**config.mk**
```make
export PLATFORM = ihp-sg13g2
export DESIGN_NAME = mill_modif_demod
export DESIGN_NICKNAME = d
export VERILOG_FILES = /design/src/rtl/mill_pkg.sv /design/src/rtl/sync_edge_det.sv /design/src/rtl/mill_modif_demod.sv
export SDC_FILE = /design/constraint.sdc
export NUM_CORES = 1
export LEC_CHECK = 0
export ABC_AREA = 1
export BUFFER_PORTS_ARGS = -buffer_cell sg13g2_buf_2
export CAP_MARGIN = 20
export CORE_AREA = 25 25 88 91
export CTS_CLUSTER_DIAMETER = 40
export DETAILED_ROUTE_END_ITERATION = 10
export DIE_AREA = 0 0 113 116
export GPL_TIMING_DRIVEN = 0
export PLACE_DENSITY = 0.58
export SLEW_MARGIN = 0
export SYNTH_ARGS = -nofsm -noshare
export SYNTH_HDL_FRONTEND = slang
export SYNTH_SLANG_ARGS = --single-unit
export TNS_END_PERCENT = 1
```
**constraint.sdc**
```tcl
create_clock -name clk -period 1 [get_ports clk]
set_input_delay 0.15 -clock clk [delete_from_list [all_inputs] [get_ports clk]]
set_output_delay 0.15 -clock clk [all_outputs]
set_load 0.01 [all_outputs]
```
**src/rtl/mill_pkg.sv**
```systemverilog
// Shared definitions for the Modified-Miller reader-to-card decoder.
//
// Contents:
//   ETU_CLKS_DEF  default clocks per bit window (3.39 MHz / 106 kbit/s = 32)
//   EDGE_TOL_DEF  default late-edge tolerance in clocks before a window end
//   state_t       decoder FSM states
//   seq_t         Modified-Miller sequence types seen in one bit window
//   classify()    maps the window's pause flags to a sequence type
package mill_pkg;

    localparam int ETU_CLKS_DEF = 32;
    localparam int EDGE_TOL_DEF = 2;

    typedef enum logic [1:0] {
        IDLE = 2'd0,
        SOF  = 2'd1,
        DATA = 2'd2
    } state_t;

    typedef enum logic [1:0] {
        SEQ_X = 2'd0,   // pause in the second half  -> bit 1
        SEQ_Y = 2'd1,   // no pause                  -> bit 0, or EOF after a 0
        SEQ_Z = 2'd2    // pause at the window start -> bit 0
    } seq_t;

    // A second-half pause always marks an X, even when a Z edge was also seen.
    function automatic seq_t classify(input logic x_seen, input logic z_seen);
        if (x_seen) begin
            return SEQ_X;
        end else if (z_seen) begin
            return SEQ_Z;
        end else begin
            return SEQ_Y;
        end
    endfunction

endpackage

```
**src/rtl/sync_edge_det.sv**
```systemverilog
// Two-flop synchronizer followed by a falling-edge detector.
//
// Ports:
//   clk        system clock
//   rst        synchronous active-high reset; loads all flops with 1 so that
//              releasing reset with the line high produces no edge
//   din        asynchronous input level
//   fall_pulse one-clock pulse on a 1-to-0 transition of the synchronized level
module sync_edge_det (
    input  logic clk,
    input  logic rst,
    input  logic din,
    output logic fall_pulse
);

    logic sync_p0;
    logic sync_p1;
    logic sync_p2;

    always_ff @(posedge clk) begin
        if (rst) begin
            sync_p0 <= 1'b1;
            sync_p1 <= 1'b1;
            sync_p2 <= 1'b1;
        end else begin
            // metastability stages
            sync_p0 <= din;
            sync_p1 <= sync_p0;
            // previous synchronized level, for edge detection
            sync_p2 <= sync_p1;
        end
    end

    assign fall_pulse = sync_p2 & ~sync_p1;

endmodule

```
**src/rtl/mill_modif_demod.sv**
```systemverilog
// Modified-Miller decoder (ISO 14443A reader-to-card, 106 kbit/s).
// Converts the active-low pause signal of the envelope detector into an NRZ
// bit stream. The bit grid is anchored on the SOF pause edge and never
// re-aligned within a frame. Each decoded bit appears on the clock after its
// window closes and is held for one full window.
//
// Ports:
//   clk       system clock (3.39 MHz)
//   in_PoR    synchronous active-high reset
//   in_data   demodulated field, asynchronous; 1 = carrier, 0 = pause
//   out_data  decoded bit, held one ETU; 0 while idle
module mill_modif_demod
    import mill_pkg::*;
#(
    parameter int ETU_CLKS = ETU_CLKS_DEF,
    parameter int EDGE_TOL = EDGE_TOL_DEF
) (
    input  logic clk,
    input  logic in_PoR,
    input  logic in_data,
    output logic out_data
);

    localparam int CNT_W = $clog2(ETU_CLKS);
    localparam logic [CNT_W-1:0] CNT_LAST = CNT_W'(ETU_CLKS - 1);
    localparam logic [CNT_W-1:0] CNT_HALF = CNT_W'(ETU_CLKS / 2);
    localparam logic [CNT_W-1:0] CNT_LATE = CNT_W'(ETU_CLKS - EDGE_TOL);

    logic             pause_edge;
    state_t           state;
    state_t           state_d;
    logic [CNT_W-1:0] counter;
    logic             x_flag;
    logic             z_flag;
    logic             z_next;     // late edge already belonging to the next window
    logic             prev_bit;
    logic             window_end;
    seq_t             seq;
    logic             eof;

    sync_edge_det u_sync (
        .clk        (clk),
        .rst        (in_PoR),
        .din        (in_data),
        .fall_pulse (pause_edge)
    );

    always_comb begin
        window_end = (counter == CNT_LAST);
        seq        = classify(x_flag, z_flag);
        // an empty window after a 0 cannot be a Y: it ends the frame
        eof        = (seq == SEQ_Y) && !prev_bit;
        state_d    = state;
        case (state)
            IDLE: begin
                if (pause_edge) begin
                    state_d = SOF;
                end
            end
            SOF: begin
                if (window_end) begin
                    state_d = DATA;
                end
            end
            DATA: begin
                if (window_end && eof) begin
                    state_d = IDLE;
                end
            end
            default: state_d = IDLE;
        endcase
    end

    always_ff @(posedge clk) begin
        if (in_PoR) begin
            state    <= IDLE;
            counter  <= '0;
            x_flag   <= 1'b0;
            z_flag   <= 1'b0;
            z_next   <= 1'b0;
            prev_bit <= 1'b0;
            out_data <= 1'b0;
        end else begin
            state <= state_d;
            case (state)
                IDLE: begin
                    // the SOF edge clock is counter 0, so the next clock is 1
                    counter  <= pause_edge ? CNT_W'(1) : '0;
                    x_flag   <= 1'b0;
                    z_flag   <= 1'b0;
                    z_next   <= 1'b0;
                    out_data <= 1'b0;
                end
                SOF: begin
                    counter <= window_end ? '0 : counter + CNT_W'(1);
                    if (window_end) begin
                        prev_bit <= 1'b0;
                        x_flag   <= 1'b0;
                        z_flag   <= 1'b0;
                        z_next   <= 1'b0;
                    end
                end
                DATA: begin
                    counter <= window_end ? '0 : counter + CNT_W'(1);
                    if (!window_end) begin
                        if (pause_edge) begin
                            if (counter < CNT_HALF) begin
                                z_flag <= 1'b1;
                            end else if (counter < CNT_LATE) begin
                                x_flag <= 1'b1;
                            end else begin
                                z_next <= 1'b1;
                            end
                        end
                    end else begin
                        out_data <= (seq == SEQ_X);
                        prev_bit <= (seq == SEQ_X);
                        x_flag   <= 1'b0;
                        // a pause on the last clock is an early Z of the next window
                        z_flag   <= z_next | (pause_edge && (counter >= CNT_LATE));
                        z_next   <= 1'b0;
                    end
                end
                default: begin
                    counter  <= '0;
                    out_data <= 1'b0;
                end
            endcase
        end
    end

endmodule

```
[Yosys cells after proc, flatten, opt, wreduce, memory -nomap -nowiden]
Index checks and enable logic that the tools add are counted.
Word-level totals
  flip-flop bits (word level): 15
  input bits: 3
  output and inout port bits: 1
Operators by class
  add/subtract/negate cells: 1
  $lt $le $gt $ge: 3
  equal/unequal tests: 13
  multiplexer cells: 27
  bitwise operators: 4
  reductions and logical operators: 15
Operator list (count)
  3-bit != test (second input constant): 5
  1-bit two-way mux: 14
  5-bit less-than comparator (second input constant): 2
  2-bit two-way mux: 5
  5-bit one-hot mux with 2 select lines: 1
  5-bit AND reduction: 2
  1-bit one-hot mux with 3 select lines: 3
  2-bit != test (second input constant): 4
  2-bit one-hot mux with 3 select lines: 1
  3-bit AND reduction: 2
  5-bit by 1-bit adder with 5-bit output (second input constant): 1
  5-bit equality test (second input constant): 1
  5-bit >= comparator (second input constant): 1
  5-bit two-way mux: 1
  2-bit by 1-bit equality test with 1-bit output (second input constant): 2
  2-bit logical NOT: 2
  1-bit one-hot mux with 2 select lines: 2
  4-bit AND reduction: 1
  1-bit logical AND: 3
  3-bit nonzero test: 1
  2-bit equality test (second input constant): 1
  1-bit inverter: 2
  2-bit AND reduction: 1
  2-bit nonzero test: 1
  other kinds (4): 4

[Longest topological paths before layout]
  depth after elaboration: 7
  mapped depth: 8
  depth with buffers taken out: 8

[By module]
A second synthesis with hierarchy kept.
Second synthesis, totals
  cell total of the unflattened synthesis: 97
  area total of the unflattened synthesis: 1426.1 µm²
By module, submodules not included
  mill_modif_demod: times used 1, cells an instance 84, area each 1190.2 µm², sequential area each 587.9 µm²
  sync_edge_det: times used 1, cells an instance 13, area each 235.9 µm², sequential area each 147.0 µm²

[Worst setup path after synthesis]
OpenSTA, ideal clock, no wires.
  path kind: flip-flop to flip-flop
  start: reg counter[4]
  end: reg z_flag
  library setup time: 0.120 ns
  arrival time: 0.694 ns
  required time: 0.880 ns
  path slack: 0.186 ns
  cell stages (with the launch flop): 9
  cell sequence: dfrbpq_1 > nand2_2 > nor2_2 > nand3_1 > nand2_2 > nand3_1 > nand2_1 > nand2_1 > nor2b_1
Between the ends
  cells in the longest elaborated chain, start to end: 5
  elaborated cells on any way between the ends: 11
  classes of those cells: order compare (2); eq/ne (4); mux (2); bitwise (1); reduce/logical (2)
Ends and longest elaborated chain
  start: declaration: RTL line mill_modif_demod.sv:32  | logic [CNT_W-1:0] counter;
  start signal: assignment: RTL line mill_modif_demod.sv:88  | counter <= pause_edge ? CNT_W'(1) : '0;
  start signal: assignment: RTL line mill_modif_demod.sv:95  | counter <= window_end ? '0 : counter + CNT_W'(1);
  start signal: assignment: RTL line mill_modif_demod.sv:104  | counter <= window_end ? '0 : counter + CNT_W'(1);
  5-bit >= comparator: RTL line mill_modif_demod.sv:120  | z_flag <= z_next | (pause_edge && (counter >= CNT_LATE));
  1-bit logical AND: RTL line mill_modif_demod.sv:120
  1-bit OR: RTL line mill_modif_demod.sv:120
  1-bit two-way mux: RTL line mill_modif_demod.sv:105  | if (!window_end) begin
  1-bit one-hot mux with 3 select lines: RTL line mill_modif_demod.sv:85  | case (state)
  end signal: assignment: RTL line mill_modif_demod.sv:120
  end: declaration: RTL line mill_modif_demod.sv:34  | logic z_flag;
Several ways; a longest one is shown, not always the timed one.
A chain may end at the register's enable or synchronous reset.

[Final worst setup path]
  start: reg counter[3]
  end: reg z_next
Between the ends
  cells in the longest elaborated chain, start to end: 3
  elaborated cells on any way between the ends: 10
  classes of those cells: order compare (2); eq/ne (5); mux (2); reduce/logical (1)
Ends and longest elaborated chain
  5-bit less-than comparator (tied with other cells): RTL line mill_modif_demod.sv:109  | end else if (counter < CNT_LATE) begin
  3-bit != test (no source line) (tied with other cells)
  5-bit AND reduction (no source line) / 1-bit one-hot mux with 3 select lines (equally long branches)
  end signal: assignment: RTL line mill_modif_demod.sv:100  | z_next <= 1'b0;
  end signal: assignment: RTL line mill_modif_demod.sv:112  | z_next <= 1'b1;
  end signal: assignment: RTL line mill_modif_demod.sv:121  | z_next <= 1'b0;
  end: declaration: RTL line mill_modif_demod.sv:35  | logic z_next;
Several ways; a longest one is shown, not always the timed one.

==> results_dict.tcl <==
set metrics [dict create \
    status "finished, final reports clean" \
    ys_seq_area_share_pct 53.8 \
    grt_usage_pct 2.37 \
    die_area_um2 13100 \
    drive_gt1_share_pct 21.5 \
    synthToLayoutAreaGrowth_pct 17.8 \
    ctsHoldBuffers 0 \
    dr_wl_metal3_um 806 \
    cpPeakStageDelay_ns 0.21 \
    fillers 268 \
    cts_sinks 15 \
    tap-cell-count 0 \
    hpwl_mm 1.42 \
    p_leak_uw 0.153 \
    antenna_found_initial 0 \
    ioPinCount 4 \
    hp-start "in_PoR" \
    drv_cap 0 \
    wirelength_mm 1.99 \
    yosys-top-cells-area "dfrbpq_1 54%, nand2_1 6.4%, a21oi_1 6.0%" \
    required_ns 1.07 \
    path_class "flip-flop to flip-flop" \
    power.density_nw_per_um2 841 \
    ys_warn_count 1 \
    yosysTopAreaCellShare_pct 53.8 \
    core_area_um2 4010 \
    synthSimpleGateAreaFrac_pct 28.8 \
    cp_cell_sequence "nand2_2, nor2_2, nand3_1, nand2_2, buf_1, nand3_1, a21oi_1" \
    via_count 604 \
    min_path_cells 2 \
    r2r_slack_ns 0.09 \
    max_clock_freq_mhz 1100 \
    timing.rr.end "z_next" \
    cp_max_fo 5 \
    drc_errors 0 \
    ys_types 16 \
    final-setup-viol-count 0 \
    most-common-layout-cells "15 x inv_1, 15 x tiehi" \
    die_h_um 116 \
    clk_latency_ns 0.19 \
    cp-end-kind "flip-flop" \
    cp-start-kind "flip-flop" \
    wire_per_inst_um 16.5 \
    finalWorstPathRequiredPeriod_ns 0.911 \
    fp-row-count 17 \
    port_buffers 3 \
    crit_slowest_cell "dfrbpq_2" \
    numCtsBuffers 5 \
    antenna_left 0 \
    synth_compound_area_share_pct 10.9 \
    hold_violations 0 \
    grt_max_degree 8 \
    wl_metal4_um 30 \
    htreeDepth 2 \
    hold_end "prev_bit" \
    avgViaCountPerCell 4.99 \
    drt-metal2-wl_mm 1.16 \
    drv_fanout 0 \
    skew_ns 0.00670 \
    maxSlewViolCount 0 \
    place_congestion 0.458 \
    fin_util_pct 40.1 \
    die_w_um 113 \
    grt_pass1_vias 582 \
    syn-instance-count 93 \
    synth_xor_xnor_area_share_pct 0 \
    clk_pin_slew_ns 0.05 \
    total_power_uw 1350 \
    tightest_slew_ns 0.153 \
    synth_comb_area_leader "simple AND/OR/NAND/NOR gates" \
    synthMuxAreaShare_pct 0 \
    nNetsFinal 125 \
    ys_ff_latch 15 \
    firstDrtPassIters 4 \
    ff2ff_path_depth 7 \
    synth.avg_cell_area_um2 14.7 \
    yosysTopAreaCell "dfrbpq_1" \
    start_util_pct 34.1 \
    hold_path_class "input port to flip-flop" \
    cts_tree "done" \
    period_share_pct 91.1 \
    grt_pass1_wl_mm 3.30 \
    initialDrtViolationCount 28 \
    reg2reg_from "counter[3]" \
    ir_drop_mv 6.40 \
    grt-ovfl-total 0 \
    diodes 0 \
    clock-root-buffer "buf_2" \
    clock_path_buffers 2 \
    critPathArrivalTime_ns 0.98 \
    synth_area_um2 1370 \
    relSlewSlack_pct 93.9 \
]
==> worst max path at each step <==
| stage | start | endpoint | cells past startpoint |
|---|---|---|---|
| 2_1_floorplan | counter[4] | z_flag | 8 |
| 3_3_place_gp | counter[4] | x_flag | 7 |
| 3_5_place_dp | counter[4] | x_flag | 7 |
| 4_1_cts | counter[4] | x_flag | 7 |
| 5_1_grt | state[1] | z_flag | 6 |
| 6_report | counter[3] | z_next | 7 |
==> kinds of logic after synthesis <==
kind of cell | after synthesis
buffers and inverters | 15
AND/OR/NAND/NOR | 46
other | 1
AO/OA/AOI/OAI | 16
flip-flops | 15
==> per-layer routing <==
layer,global-route usage (%),share of wire [%],up-vias
Metal5,0,0,-
Metal2,6.19,58,248
Metal3,3.56,40,8
Metal4,0,1.5,0
Metal1,-,-,348
==> cell usage after synthesis (all sizes together) <==
cell type / n
dfrbpq: 15
o21ai: 6
nand2: 16
inv: 15
nand2b: 3
nor2b: 3
tiehi: 1
nor3: 5
nor2: 12
a21oi: 9
a21o: 1
nand3: 6
nand4: 1
==> timing repair <==
| item | 4_1_cts | 5_1_grt |
|---|---|---|
| endpoints found under the hold margin | 0 | 0 |
| resized for setup | 0 | 11 |
| setup endpoints to repair | 0 | 8 |
| setup buffers | 0 | 5 |
==> where the power goes <==
group	internal, µW	switching, µW
clock network	102	142
logic	76.8	120
registers	878	33.8
==> layout make-up <==
cell class / count / area [µm²] / area share, %
clock buffers: 5 / 45.4 / 2.82
clock inverters: 1 / 5.44 / 0.338
inverters: 15 / 83.5 / 5.19
multi-input cells: 62 / 557 / 34.6
flip-flops and latches: 15 / 746 / 46.3
tie cells: 15 / 109 / 6.76
repair buffers: 8 / 63.5 / 3.95
==> worst max-delay path, delay by kind of cell (launching register included) <==
family          cells  cell delay, ns
flops               1            0.21
buf+inv             1            0.09
simple gates        5            0.43
compound gates      1            0.07
==> flip-flops by register name, summed over array words and instances, names as in the netlist <==
signal	flops
u_sync.sync_p2	1
counter	5
z_flag	1
z_next	1
out_data	1
state	2
u_sync.sync_p0	1
x_flag	1
u_sync.sync_p1	1
prev_bit	1
==> through the flow <==
stage          std cells  worst slack, ns  TNS (ns)  cell area [µm²]  hold WS (ns)
2_1_floorplan        107            0.186         0             1470         0.203
3_3_place_gp         110           0.0523         0             1500         0.256
3_5_place_dp         110           0.0543         0             1500         0.262
4_1_cts              116           0.0381         0             1550         0.104
5_1_grt              121         -0.00608  -0.00612             1610         0.101
6_report             121           0.0889         0             1610         0.110
(Power assumes the default switching activity.)
